<file path="src/rtl/codificador_prioridad_hs.sv">
// -----------------------------------------------------------------------------
// codificador_prioridad_hs
//
// Parametrised priority encoder with a registered valid/ready output stage.
// Encodes an N-bit request vector X into a 1-based index (0 = no request) and
// holds the result until the consumer takes it. It is a 1-deep pipeline with
// full throughput: a new X can be accepted on the same edge that the held
// result is consumed.
//
// Parameters:
//   N    number of request inputs (N >= 2)
//   ALTA 1 = highest set index wins, 0 = lowest set index wins
//   W    output code width, derived as $clog2(N+1)
//
// Ports:
//   clk        clock, rising edge
//   rst_n      asynchronous active-low reset
//   X          request vector, bit i encodes as i+1
//   in_valid   X is valid this cycle
//   in_ready   block can accept X this cycle (combinational from out_ready)
//   Salida     encoded index, stable while out_valid && !out_ready
//   out_valid  Salida holds an unconsumed result
//   out_ready  consumer accepts Salida this cycle
//   vacio      captured X was all zeros, qualified by out_valid
//   err        captured X had more than one bit set, qualified by out_valid
//              (present only when CODIFICADOR_MULTIHOT_ERR_EN is defined)
//
// Optional build macro: CODIFICADOR_MULTIHOT_ERR_EN adds the err port and the
// multi-hot detector. Priority resolution is identical either way.
// -----------------------------------------------------------------------------
module codificador_prioridad_hs #(
    parameter int unsigned  N    = 7,
    parameter int unsigned  ALTA = 1,
    localparam int unsigned W    = $clog2(N + 1)
) (
    input  logic         clk,
    input  logic         rst_n,
    input  logic [N-1:0] X,
    input  logic         in_valid,
    output logic         in_ready,
    output logic [W-1:0] Salida,
    output logic         out_valid,
    input  logic         out_ready,
    output logic         vacio
`ifdef CODIFICADOR_MULTIHOT_ERR_EN
    ,
    output logic         err
`endif
);

    localparam logic ST_VACIO = 1'b0;
    localparam logic ST_LLENO = 1'b1;

    logic         state_q, state_d;
    logic [W-1:0] salida_q;
    logic         vacio_q;
    logic [W-1:0] code;
    logic         accept;
    logic         consume;

    // Priority encode: the loop direction decides which set bit is seen last
    // and therefore wins.
    always_comb begin
        code = '0;
        if (ALTA != 0) begin
            for (int i = 0; i < int'(N); i++) begin
                if (X[i]) code = W'(i + 1);
            end
        end else begin
            for (int i = int'(N) - 1; i >= 0; i--) begin
                if (X[i]) code = W'(i + 1);
            end
        end
    end

    // A consumer stalling only blocks input while a result is held.
    assign in_ready = (state_q == ST_VACIO) || out_ready;
    assign accept   = in_valid && in_ready;
    assign consume  = (state_q == ST_LLENO) && out_ready;

    always_comb begin
        state_d = state_q;
        if (accept) begin
            state_d = ST_LLENO;
        end else if (consume) begin
            state_d = ST_VACIO;
        end
    end

    always_ff @(posedge clk or negedge rst_n) begin
        if (!rst_n) begin
            state_q  <= ST_VACIO;
            salida_q <= '0;
            vacio_q  <= 1'b0;
        end else begin
            state_q <= state_d;
            if (accept) begin
                salida_q <= code;
                vacio_q  <= (X == '0);
            end
        end
    end

    assign Salida    = salida_q;
    assign out_valid = (state_q == ST_LLENO);
    assign vacio     = vacio_q;

`ifdef CODIFICADOR_MULTIHOT_ERR_EN
    logic multi;
    logic err_q;

    // Clearing the lowest set bit leaves something only if two or more were set.
    assign multi = |(X & (X - {{(N-1){1'b0}}, 1'b1}));

    always_ff @(posedge clk or negedge rst_n) begin
        if (!rst_n) begin
            err_q <= 1'b0;
        end else if (accept) begin
            err_q <= multi;
        end
    end

    assign err = err_q;
`endif

endmodule

</file>
<file path="config.mk">
export PLATFORM = ihp-sg13g2
export DESIGN_NAME = codificador_prioridad_hs
export DESIGN_NICKNAME = d
export VERILOG_FILES = /design/src/rtl/codificador_prioridad_hs.sv
export SDC_FILE = /design/constraint.sdc
export NUM_CORES = 1
export LEC_CHECK = 0
export ABC_AREA = 1
export BUFFER_PORTS_ARGS = -buffer_cell sg13g2_buf_2
export CORE_AREA = 20 20 83 86
export DETAILED_ROUTE_END_ITERATION = 8
export DIE_AREA = 0 0 103 106
export PLACE_DENSITY_LB_ADDON = 0.05
export SYNTH_ARGS = -nofsm -noshare
export SYNTH_HDL_FRONTEND = slang
export SYNTH_SLANG_ARGS = --single-unit
</file>
<file path="constraint.sdc">
create_clock -name clk -period 0.8 [get_ports clk]
set_clock_uncertainty 0.1 [all_clocks]
set_input_delay 0.04 -clock clk [delete_from_list [all_inputs] [get_ports clk]]
set_output_delay 0.04 -clock clk [all_outputs]
set_load 0.02 [all_outputs]
</file>
# ---- Yosys cells after proc, flatten, opt, wreduce, memory -nomap -nowiden
# Index checks and enable logic that the tools add are counted.
dict set report op_classes {
  n_bitwise 1
  n_reduce_logical 5
  muxes 9
}
# op n
set op_table {}
lappend op_table {{two-way mux 3 bit} 4}
lappend op_table {{logical NOT 7 bit} 1}
lappend op_table {{two-way mux 2 bit} 2}
lappend op_table {{two-way mux 1 bit} 3}
lappend op_table {{logical AND 1 bit} 2}
lappend op_table {{nonzero test 2 bit} 1}
lappend op_table {{logical OR 1 bit} 1}
lappend op_table {{inverter 1 bit} 1}
dict set report totals {
  register_bits 5
  output_inout_bits 6
  in_bits 11
  wordCells 18
}

# ---- Depth between registers and ports, before layout
# Gate-level depths: netlist of run 1.
dict set report depth {
  ltp_word 7
  depth_mapped 6
  mapped_depth_nobuf 6
}

# ---- Least setup slack after synthesis of run 1
# Ideal clock, no wire load.
dict set report synth_timing {
  path_kind {register -> register}
  from {reg state_q, in the netlist out_valid}
  to {reg salida_q[1], in the netlist Salida[1]}
  setup_slack_ns 0.069
  setup_ns 0.117
  arrival_time_ns 0.514
  path_buffers 0
  t_required_ns 0.583
  path_stages_with_launch 7
  period_less_slack_ns 0.731
  cell_sequence {dfrbpq_1 inv_4 nor2_2 nor2_2 inv_2 nand2_1 nand2_1}
}
dict set report synth_via {
  elab_chain_len 3
}
# item line
set synth_rtl {}
lappend synth_rtl {{start: declaration} 54} ;# logic state_q, state_d;
lappend synth_rtl {{start signal: assignment} 96} ;# state_q <= state_d;
lappend synth_rtl {{inverter 1 bit} 77} ;# assign in_ready = (state_q == ST_VACIO) || out_ready;
lappend synth_rtl {{logical OR 1 bit} 77}
lappend synth_rtl {{logical AND 1 bit} 78} ;# assign accept = in_valid && in_ready;
lappend synth_rtl {{end signal: assignment} 98} ;# salida_q <= code;
lappend synth_rtl {{end: declaration} 55} ;# logic [W-1:0] salida_q;
# Every way passes these cells.
# A chain may end at the register's enable or synchronous reset.

# ---- Final worst setup path of run 1
dict set report layout_timing {
  from {in X[5]}
  to {reg salida_q[0], in the netlist Salida[0]}
}
dict set report layout_via {
  elab_chain_len 2
}
# item line
set layout_rtl {}
lappend layout_rtl {{start: declaration} 38} ;# input logic [N-1:0] X,
lappend layout_rtl {{two-way mux 3 bit (2 in series)} 67} ;# if (X[i]) code = W'(i + 1);
# Every way passes these cells.

==> results of run 1 <==
[cell usage in the layout (no fill, tap or decap)]
master and n:
inv_1 5, nor3_1 1, o21ai_1 1, dlygate4sd3_1 2, nand2_1 14, dfrbpq_2 1, a21oi_1 2, nand2b_1 1
inv_2 3, nor2_1 4, nor2_2 4, inv_4 1, dfrbpq_1 4, buf_2 19
[logic make-up (layout without fill, tap and decap cells)]
group / count (synthesis) / after routing
and+or+nand+nor: 24 / 24
buffers and inverters: 8 / 30
DFF: 5 / 5
AOI/OAI and AO/OA: 3 / 3
[metrics by stage]
step	worst slack (ps)	power (mW)	cell area, um^2
after global placement	69.5	0.472	662
after floorplan	68.9	0.416	517
final	60.0	0.613	731
after CTS	28.1	0.621	728
after global routing	-0.294	0.645	731
after detailed placement	71.0	0.470	662
[where the power goes]
part / internal (mW) / total [mW] / switching, mW
sequential: 0.358 / 0.367 / 0.00838
clock: 0.0773 / 0.143 / 0.0656
combinational: 0.0475 / 0.104 / 0.0560
[cell type report]
type | count | area [um^2]
inverter | 8 | 54.4
fill | 291 | 3040
clock buffer | 3 | 27.2
clock inverter | 1 | 5.44
timing repair buffer | 18 | 178
multi-input combinational | 27 | 220
sequential | 5 | 247
[sequential cells by signal, summed over array words and instances (netlist names)]
| register | count |
|---|---|
| Salida | 3 |
| out_valid | 1 |
| vacio | 1 |
[tightest hold or removal path: cells and delay by family]
kind          cells  cell delay [ps]
buf+inv           2               90
simple gates      2               80
[path summary, 6_finish.rpt]
path,start,end,slack [ps],cells after the start
max,X[5],Salida[0],60,5
min,out_ready,out_valid,-5,4
max reg2reg,out_valid,Salida[1],70,6
min reg2reg,vacio,vacio,190,2
max in group asynchronous,rst_n,vacio,560,1
min in group asynchronous,rst_n,out_valid,20,1
[metal layers]
layer   up-vias  part of all wire
Metal4        0                 0
Metal2      105              0.49
Metal1      166                 -
Metal3        0              0.51
Metal5        -                 0
[repair_timing]
action                     in CTS  in global routing
hold endpoints to repair        2                  0
hold buffers                    2                  0
setup endpoints to repair       0                  3
resized for setup               0                  2
==> run summary, run 1 <==
status = finished, violations left
failing checks = negative hold slack
Metal4 Use GR = 0
GR Util Metal2 = 0.0432
max-fanout violation count = 0
Metal3 Usage GRT = 0.0306
Final Hold Vio Count = 1
Max Root-Sink Buffers = 2
Cell Pwr Density = 839 nW/um^2
DRC = 0
CP Cell Sequence = buf_2 > dlygate4sd3_1 > a21oi_1 > nand2_1 > a21oi_1
Largest delay share family, worst path = buffers and inverters
CP Data Required Time = 730 ps
number of well taps = 0
final setup vio count = 0
max-cap check violation count = 0
Setup Fix Bufs, Post-CTS = 0
drt via density = 4.37
layer with the highest usage = Metal2
Main synth FF type = dfrbpq_1
IO Port Bufs = 16
min-delay worst type = input port to flop
Clock transition at path regs = 40 ps
largest net degree at the start of global routing = 7
Remaining Overflow, GRT = 0
top cell type's share of synthesized area = 0.474
Post-synth top cells = nand2_1, dfrbpq_1, inv_1
wl on Metal2 = 618 um
Util after Layout = 0.194
IO Pins = 17
initial antenna violation count = 0
Synth Cell Area = 517 um^2
simple-gate share of the synthesized area = 0.372
RSZ-0062 raised after global routing = yes
total number of vias = 271
initial drt markers = 2
Starting Density = 0.137
XOR/XNOR share of the synthesized area = 0
main combinational cell family by area after synthesis = simple AND/OR/NAND/NOR gates
DR WL Metal4 = 0 um
period utilization = 0.925
cell with the most instances after synthesis = nand2_1
Lkg Pwr = 189 nW
Worst path slowest cell = dlygate4sd3_1
slew of the pin with the lowest slew margin = 129 ps
total wire length = 1270 um
syn nets = 51
post-synthesis mux area share = 0
diodes inserted = 0
Max IR drop VDD = 2.99 mV
CORE AREA = 3770 um^2
Netlist cell types = 11
critical path class = input port to flop
Slew Limit Fails = 0
min Tclk post-route = 740 ps
most used cell, CP = a21oi_1
Area growth syn-to-layout = 41.4%
Highest Clock Rate = 1350 MHz
global placement routability congestion = 0.501
Metal3 Wirelength = 654 um
Initial DRT Pass Iterations = 2
Clock Sinks = 5
FP Rows = 16
CTS HTree Levels = 1
DIE AREA = 10900 um^2
GRT Util Overall = 0.0180
die width = 103 um
vias in the first global route = 329
post-synthesis cell count = 40
Yosys reg bits = 5
top cells by area, synth = dfrbpq_1, nand2_1, nor2_2, nor2_1, inv_1
Worst setup SP type = input port
placed cell count = 56
CP Data Arrival Time = 670 ps
Final Non-Filler Cells = 62
Synth area leader = dfrbpq_1
Worst path max stage delay = 380 ps
nets = 74
compound-gate portion of the synthesized area = 0.0526
buffers and inverters on the worst path = 2
antenna viol nets, final = 0
yosys warns = 1
share of layout cells above drive strength 1 = 0.452
Avg Cell Area, Syn = 12.9 um^2
critical path capture point type = flop
Fin Hold WS = -4.94 ps
post-DP HPWL = 1090 um
root buffer cell = buf_2
TNS Setup = 0 ps
TritonCTS Buffers = 3
latest clock arrival within the worst-skew pair = 140 ps
register area share after synthesis = 0.474
CTS tree = done
per-cell routed wire length = 20.5 um
Crit Path Max Fanout = 2
Die Ht = 106 um
Slew Limit Headroom = 0.949
first-pass GRT wire length = 1970 um
(Power assumes the default switching activity.)
==> inputs of run 2 (changes only) <==
--- a/config.mk
+++ b/config.mk
@@ -5,12 +5,13 @@
 export SDC_FILE = /design/constraint.sdc
 export NUM_CORES = 1
 export LEC_CHECK = 0
-export ABC_AREA = 1
 export BUFFER_PORTS_ARGS = -buffer_cell sg13g2_buf_2
 export CORE_AREA = 20 20 83 86
 export DETAILED_ROUTE_END_ITERATION = 8
 export DIE_AREA = 0 0 103 106
 export PLACE_DENSITY_LB_ADDON = 0.05
+export RECOVER_POWER = 25
+export REMOVE_ABC_BUFFERS = 1
 export SYNTH_ARGS = -nofsm -noshare
 export SYNTH_HDL_FRONTEND = slang
 export SYNTH_SLANG_ARGS = --single-unit
==> run 2 against run 1 <==
  * The flow now finishes without violations
  * Die area unchanged
  * Worst setup slack worse by 9.6 ps
  * Utilization fell by 0.48 points
  * Global-route usage increased by 0.096 points
  * Final cell count fell by 15%
==> run summary, run 2 <==
yosys warns = 1 (unchanged)
Avg Cell Area, Syn = 17.7 um^2 (+37%)
Synth area leader = dfrbpq_1
Final Hold Vio Count = 0 (-1)
Slew Limit Fails = 0 (unchanged)
per-cell routed wire length = 25.4 um (+24%)
DRC = 0 (unchanged)
Initial DRT Pass Iterations = 3 (+1)
critical path capture point type = flop
post-DP HPWL = 1100 um (+0.44%)
Worst path max stage delay = 190 ps (-190 ps)
diodes inserted = 0 (unchanged)
critical path class = flop to flop
Post-synth top cells = dfrbpq_1, inv_1
Worst Reg-to-Reg Cells = 4 (-2)
CP Data Required Time = 720 ps (about the same)
antenna viol nets, final = 0 (unchanged)
Max Root-Sink Buffers = 2 (unchanged)
placed cell areas = 611 um^2 (-7.7%)
max-cap check violation count = 0 (unchanged)
CP Cell Sequence = nand2b_2 > nand2_2 > nor3_1 > a21oi_1
IO Pins = 17 (unchanged)
Final Non-Filler Cells = 53 (-15%)
min-delay worst type = input port to flop
vias in the first global route = 305 (-7.3%)
nets = 65 (-12%)
Slew Limit Headroom = 0.942 (-0.00653)
Area growth syn-to-layout = 55.3%
min Tclk post-route = 750 ps (+9.58 ps)
hold_sp = X[6]
post-synthesis cell count = 26 (-35%)
total wire length = 1350 um (+5.8%)
Fill cells = 294 (+1.0%)
FP Rows = 16 (unchanged)
Worst path slowest cell = dfrbpq_2
clock network power share = 0.234 (about the same)
top cell type's share of synthesized area = 0.534 (+0.0599)
Netlist cell types = 13 (+2)
commonest non-fill, non-tap cell in the layout = buf_2
top cells by area, synth = dfrbpq_1, nor4_2, a21oi_1, nand2b_1, nor3_1
cell with the most instances after synthesis = dfrbpq_1
TNS Setup = 0 ps (unchanged)
hold depth = 3 (-1)
RSZ-0062 raised after global routing = yes
largest net degree at the start of global routing = 6 (-1)
first-pass GRT wire length = 2020 um (+3.0%)
global placement routability congestion = 0.542 (+8.0%)
Die Ht = 106 um (unchanged)
Main synth FF type = dfrbpq_1
Worst Hold Path EP = Salida[1]
placed cell count = 43 (-23%)
Worst setup SP type = flop
total number of vias = 266 (-1.8%)
DIE AREA = 10900 um^2 (unchanged)
slew of the pin with the lowest slew margin = 145 ps (+16.4 ps)
Clock transition at path regs = 40 ps (about the same)
design area = 713 um^2 (-2.5%)
number of well taps = 0 (unchanged)
register area share after synthesis = 0.534 (+0.0599)
CP Data Arrival Time = 670 ps (about the same)
register-to-register setup slack = 50 ps (-20 ps)
initial antenna violation count = 0 (unchanged)
max reg flops = 3 (unchanged)
root buffer cell = buf_2
register share of total power = 0.594 (-0.004)
Max IR drop VDD = 4.84 mV (+62%)
IO Port Bufs = 16 (unchanged)
Lkg Pwr = 190 nW (+0.47%)
Util after Layout = 0.189 (-0.00481)
share of layout cells above drive strength 1 = 0.453 (+0.00122)
drt via density = 5.02 (+15%)
switch share = 0.206 (-0.00593)
max-fanout violation count = 0 (unchanged)
Total Power = 0.605 mW (-1.4%)
Yosys reg bits = 5 (unchanged)
Starting Density = 0.122 (-0.0154)
Int Power = 0.480 mW (-0.62%)
Synth Cell Area = 459 um^2 (-11%)
CTS tree = done
latest clock arrival within the worst-skew pair = 140 ps (about the same)
initial drt markers = 3 (+1)
Crit Path Max Fanout = 5 (+3)
Remaining Overflow, GRT = 0 (unchanged)
GRT Util Overall = 0.0190 (+0.000963)
combinational power share = 0.172 (+0.003)
period utilization = 0.937 (+0.0120)
most frequent cells in the layout = buf_2, buf_1, dfrbpq_1, inv_1
Highest Clock Rate = 1330 MHz (-1.3%)
Clock Sinks = 5 (unchanged)
RR Startpoint = out_valid
die width = 103 um (unchanged)
CORE AREA = 3770 um^2 (unchanged)
reg-to-reg endpoint = Salida[0]
Sw Pwr = 0.125 mW (-4.1%)
status = completed
TritonCTS Buffers = 3 (unchanged)
final setup vio count = 0 (unchanged)
Cell Pwr Density = 848 nW/um^2 (+1.1%)
CTS HTree Levels = 1 (unchanged)
run 2: cell count changes in the layout (fill, tap and decap cells not counted), moves of 2 or more:
cell / delta
buf_1: +6
inv_2: -3
nand2_1: -12
nor2_1: -2
nor2_2: -4
nor4_2: +2
run 2: power groups by stage:
stage	combinational, mW	clock [mW]	sequential (mW)
final	0.104	0.142	0.359
after global routing	0.113	0.167	0.360
after CTS	0.100	0.147	0.358
after detailed placement	0.0901	0	0.362
after global placement	0.0902	0	0.361
after floorplan	0.0266	0	0.373
run 2: area by class of cell:
| class | count | area (um^2) | area share |
|---|---|---|---|
| Sequential cell | 5 | 247 | 0.346 |
| Timing Repair Buffer | 23 | 220 | 0.308 |
| Inverter | 3 | 16.3 | 0.0229 |
| Clock inverter | 1 | 5.44 | 0.00763 |
| Multi-Input combinational cell | 18 | 198 | 0.277 |
| Clock buffer | 3 | 27.2 | 0.0382 |
run 2: how the worst max path moves through the flow:
stage                     slack (ps)  startpoint  cells past startpoint         to
after floorplan                   -2   out_valid                      4  Salida[1]
after global placement            50        X[5]                      4      vacio
after detailed placement          10   out_valid                      4  Salida[0]
after CTS                         30   out_valid                      4  Salida[0]
after global routing             -30   out_valid                      4  Salida[0]
final                             50   out_valid                      4  Salida[0]
run 2: per-layer routing:
layer | vias up | wire length (um) | GRT usage
Metal3 | 0 | 762 | 0.0382
Metal1 | 148 | - | -
Metal5 | - | 0 | 0
Metal4 | 0 | 0 | 0
Metal2 | 118 | 584 | 0.0372
run 2: worst max-delay path: cells and delay by family, from the launching register on:
kind	cells	cell delay (ps)
AND/OR/NAND/NOR	3	290
flip-flops	1	190
AO/OA/AOI/OAI	1	50
run 2: cells by family after synthesis:
kind of cell | synth area share
AOI/OAI and AO/OA | 0.111
buffers and inverters | 0.0356
DFF | 0.534
and+or+nand+nor | 0.320
run 2: through the flow:
| stage | setup WS [ps] | hold slack, ps |
|---|---|---|
| after floorplan | -2.31 | 36.8 |
| after global placement | 48.9 | 116 |
| after detailed placement | 10.4 | 120 |
| after CTS | 29.8 | 8.96 |
| after global routing | -28.3 | 26.4 |
| final | 50.4 | 12.8 |
run 2: repair_timing:
action                     in CTS  in global routing
setup endpoints to repair       1                  4
hold endpoints to repair        1                  0
pin swaps                       1                  2
cloned                          0                  0
gates resized for setup         0                  1
hold buffers                    1                  0
setup buffers                   1                  4
==> inputs of run 3 (changes only) <==
--- a/config.mk
+++ b/config.mk
@@ -6,6 +6,8 @@
 export NUM_CORES = 1
 export LEC_CHECK = 0
 export BUFFER_PORTS_ARGS = -buffer_cell sg13g2_buf_2
+export CELL_PAD_IN_SITES_DETAIL_PLACEMENT = 0
+export CELL_PAD_IN_SITES_GLOBAL_PLACEMENT = 1
 export CORE_AREA = 20 20 83 86
 export DETAILED_ROUTE_END_ITERATION = 8
 export DIE_AREA = 0 0 103 106
==> run 3 against run 2 <==
  * Global-route usage shrank 0.13 points
  * Critical path depth is the same
  * Largest cell class unchanged
  * Die area is the same
  * Power shrank 2.2%
  * Final cell count shrank 5.7%
  * Largest power group unchanged
  * Highest routed layer unchanged
  * Clock power is essentially flat
==> run summary, run 3 (synthesized netlist as in run 2, its figures left out) <==
status = completed
pre-CTS setup slack = 30.1 ps (+19.6 ps)
Slew Limit Fails = 0 (unchanged)
GRT Util Overall = 0.0177 (-0.00125)
Max IR drop VDD = 1.29 mV (-73%)
critical path capture point type = flop
most frequent cells in the layout = buf_2, dfrbpq_1, inv_1, buf_1
Worst setup SP type = flop
root buffer cell = buf_2
antenna viol nets, final = 0 (unchanged)
final setup vio count = 0 (unchanged)
Area growth syn-to-layout = 46.6%
max reg flops = 3 (unchanged)
CTS HTree Levels = 1 (unchanged)
Highest Clock Rate = 1310 MHz (-2.1%)
CTS tree = done
total wire length = 1250 um (-7.3%)
critical path class = flop to flop
largest net degree at the start of global routing = 9 (+3)
initial drt markers = 3 (unchanged)
share of layout cells above drive strength 1 = 0.440 (-0.0128)
RSZ-0062 raised after global routing = yes
Remaining Overflow, GRT = 0 (unchanged)
FP Rows = 16 (unchanged)
post-DP HPWL = 1080 um (-1.8%)
first-pass GRT wire length = 1860 um (-7.9%)
max-fanout violation count = 0 (unchanged)
Util after Layout = 0.178 (-0.0106)
total number of vias = 251 (-5.6%)
DIE AREA = 10900 um^2 (unchanged)
CP Data Arrival Time = 690 ps (+20 ps)
min-delay worst type = input port to flop
Crit Path Max Fanout = 8 (+3)
IO Pins = 17 (unchanged)
max-cap check violation count = 0 (unchanged)
min Tclk post-route = 766 ps (+16.5 ps)
drt via density = 5.02 (about the same)
diodes inserted = 0 (unchanged)
Total Power = 0.591 mW (-2.2%)
nets = 62 (-4.6%)
period utilization = 0.958 (+0.0206)
Starting Density = 0.122 (unchanged)
TritonCTS Buffers = 3 (unchanged)
CP Data Required Time = 720 ps (about the same)
Cell Pwr Density = 879 nW/um^2 (+3.6%)
initial antenna violation count = 0 (unchanged)
vias in the first global route = 303 (-0.66%)
commonest non-fill, non-tap cell in the layout = buf_2
Final Hold Vio Count = 0 (unchanged)
Fin Hold WS = 15.4 ps (+2.61 ps)
Max Root-Sink Buffers = 2 (unchanged)
die width = 103 um (unchanged)
Clock transition at path regs = 40 ps (about the same)
DRC = 0 (unchanged)
Initial DRT Pass Iterations = 2 (-1)
# resized after CTS = 0 (unchanged)
Slew Limit Headroom = 0.939 (-0.00332)
per-cell routed wire length = 25.0 um (-1.7%)
number of well taps = 0 (unchanged)
Clock Sinks = 5 (unchanged)
Die Ht = 106 um (unchanged)
slew of the pin with the lowest slew margin = 154 ps (+8.33 ps)
Lkg Pwr = 193 nW (+1.6%)
IO Port Bufs = 16 (unchanged)
CORE AREA = 3770 um^2 (unchanged)
global placement routability congestion = 0.533 (-1.6%)
final worst slack = 34.0 ps (-16.5 ps)
latest clock arrival within the worst-skew pair = 140 ps (about the same)
==> run 3: changes by cell type in the layout (fill, tap and decap cells not counted) <==
cell | before | now
dfrbpq_1 | 4 | 5
buf_8 | 1 | 0
buf_1 | 6 | 4
dfrbpq_2 | 1 | 0
==> run 3: final timing paths <==
path	from	end	slack, ps	cells after the start
worst max-delay path	out_valid	Salida[0]	30	4
worst min-delay path	X[5]	Salida[1]	20	3
worst max register to register	out_valid	Salida[0]	30	4
worst min register to register	Salida[0]	Salida[0]	190	2
max in group asynchronous	rst_n	Salida[0]	490	1
min in group asynchronous	rst_n	vacio	80	1
==> run 3: what timing repair did <==
| item | 4_1_cts | 5_1_grt |
|---|---|---|
| hold endpoints to repair | 1 | 0 |
| endpoints found under the setup margin | 0 | 2 |
| setup buffers | 0 | 2 |
| hold buffers | 1 | 0 |
==> run 3: cell type report <==
cell class	count	area, um^2
multi-input combinational	18	198
timing repair buffer	20	181
fill	288	3100
inverter	3	16.3
clock inverter	1	5.44
clock buffer	3	27.2
sequential	5	245
==> run 3: power breakdown <==
part | internal [mW] | total (mW) | switching [mW]
clock network | 0.0772 | 0.140 | 0.0630
registers | 0.351 | 0.357 | 0.00610
logic | 0.0427 | 0.0940 | 0.0513
total | 0.471 | 0.591 | 0.120
==> run 3: through the flow <==
stage / setup TNS (ps) / area, um^2 / cells
final: 0 / 673 / 50
after global routing: -0.241 / 673 / 50
after CTS: 0 / 660 / 48
after detailed placement: 0 / 611 / 43
after global placement: 0 / 611 / 43
after floorplan: -2.31 / 459 / 26
==> run 3: worst max-delay path, cell delays in order (launching register included) <==
cell and delay [ps]:
dfrbpq_1 180, nand2b_2 50, nand2_2 120, nor3_1 150, a21oi_1 50
==> run 3: routing by layer <==
metal	wire (um)	GRT usage	up-vias	share of wire
Metal3	716	0.0392	0	0.57
Metal2	532	0.0299	109	0.43
Metal4	0	0	0	0
Metal1	-	-	142	-
Metal5	0	0	-	0
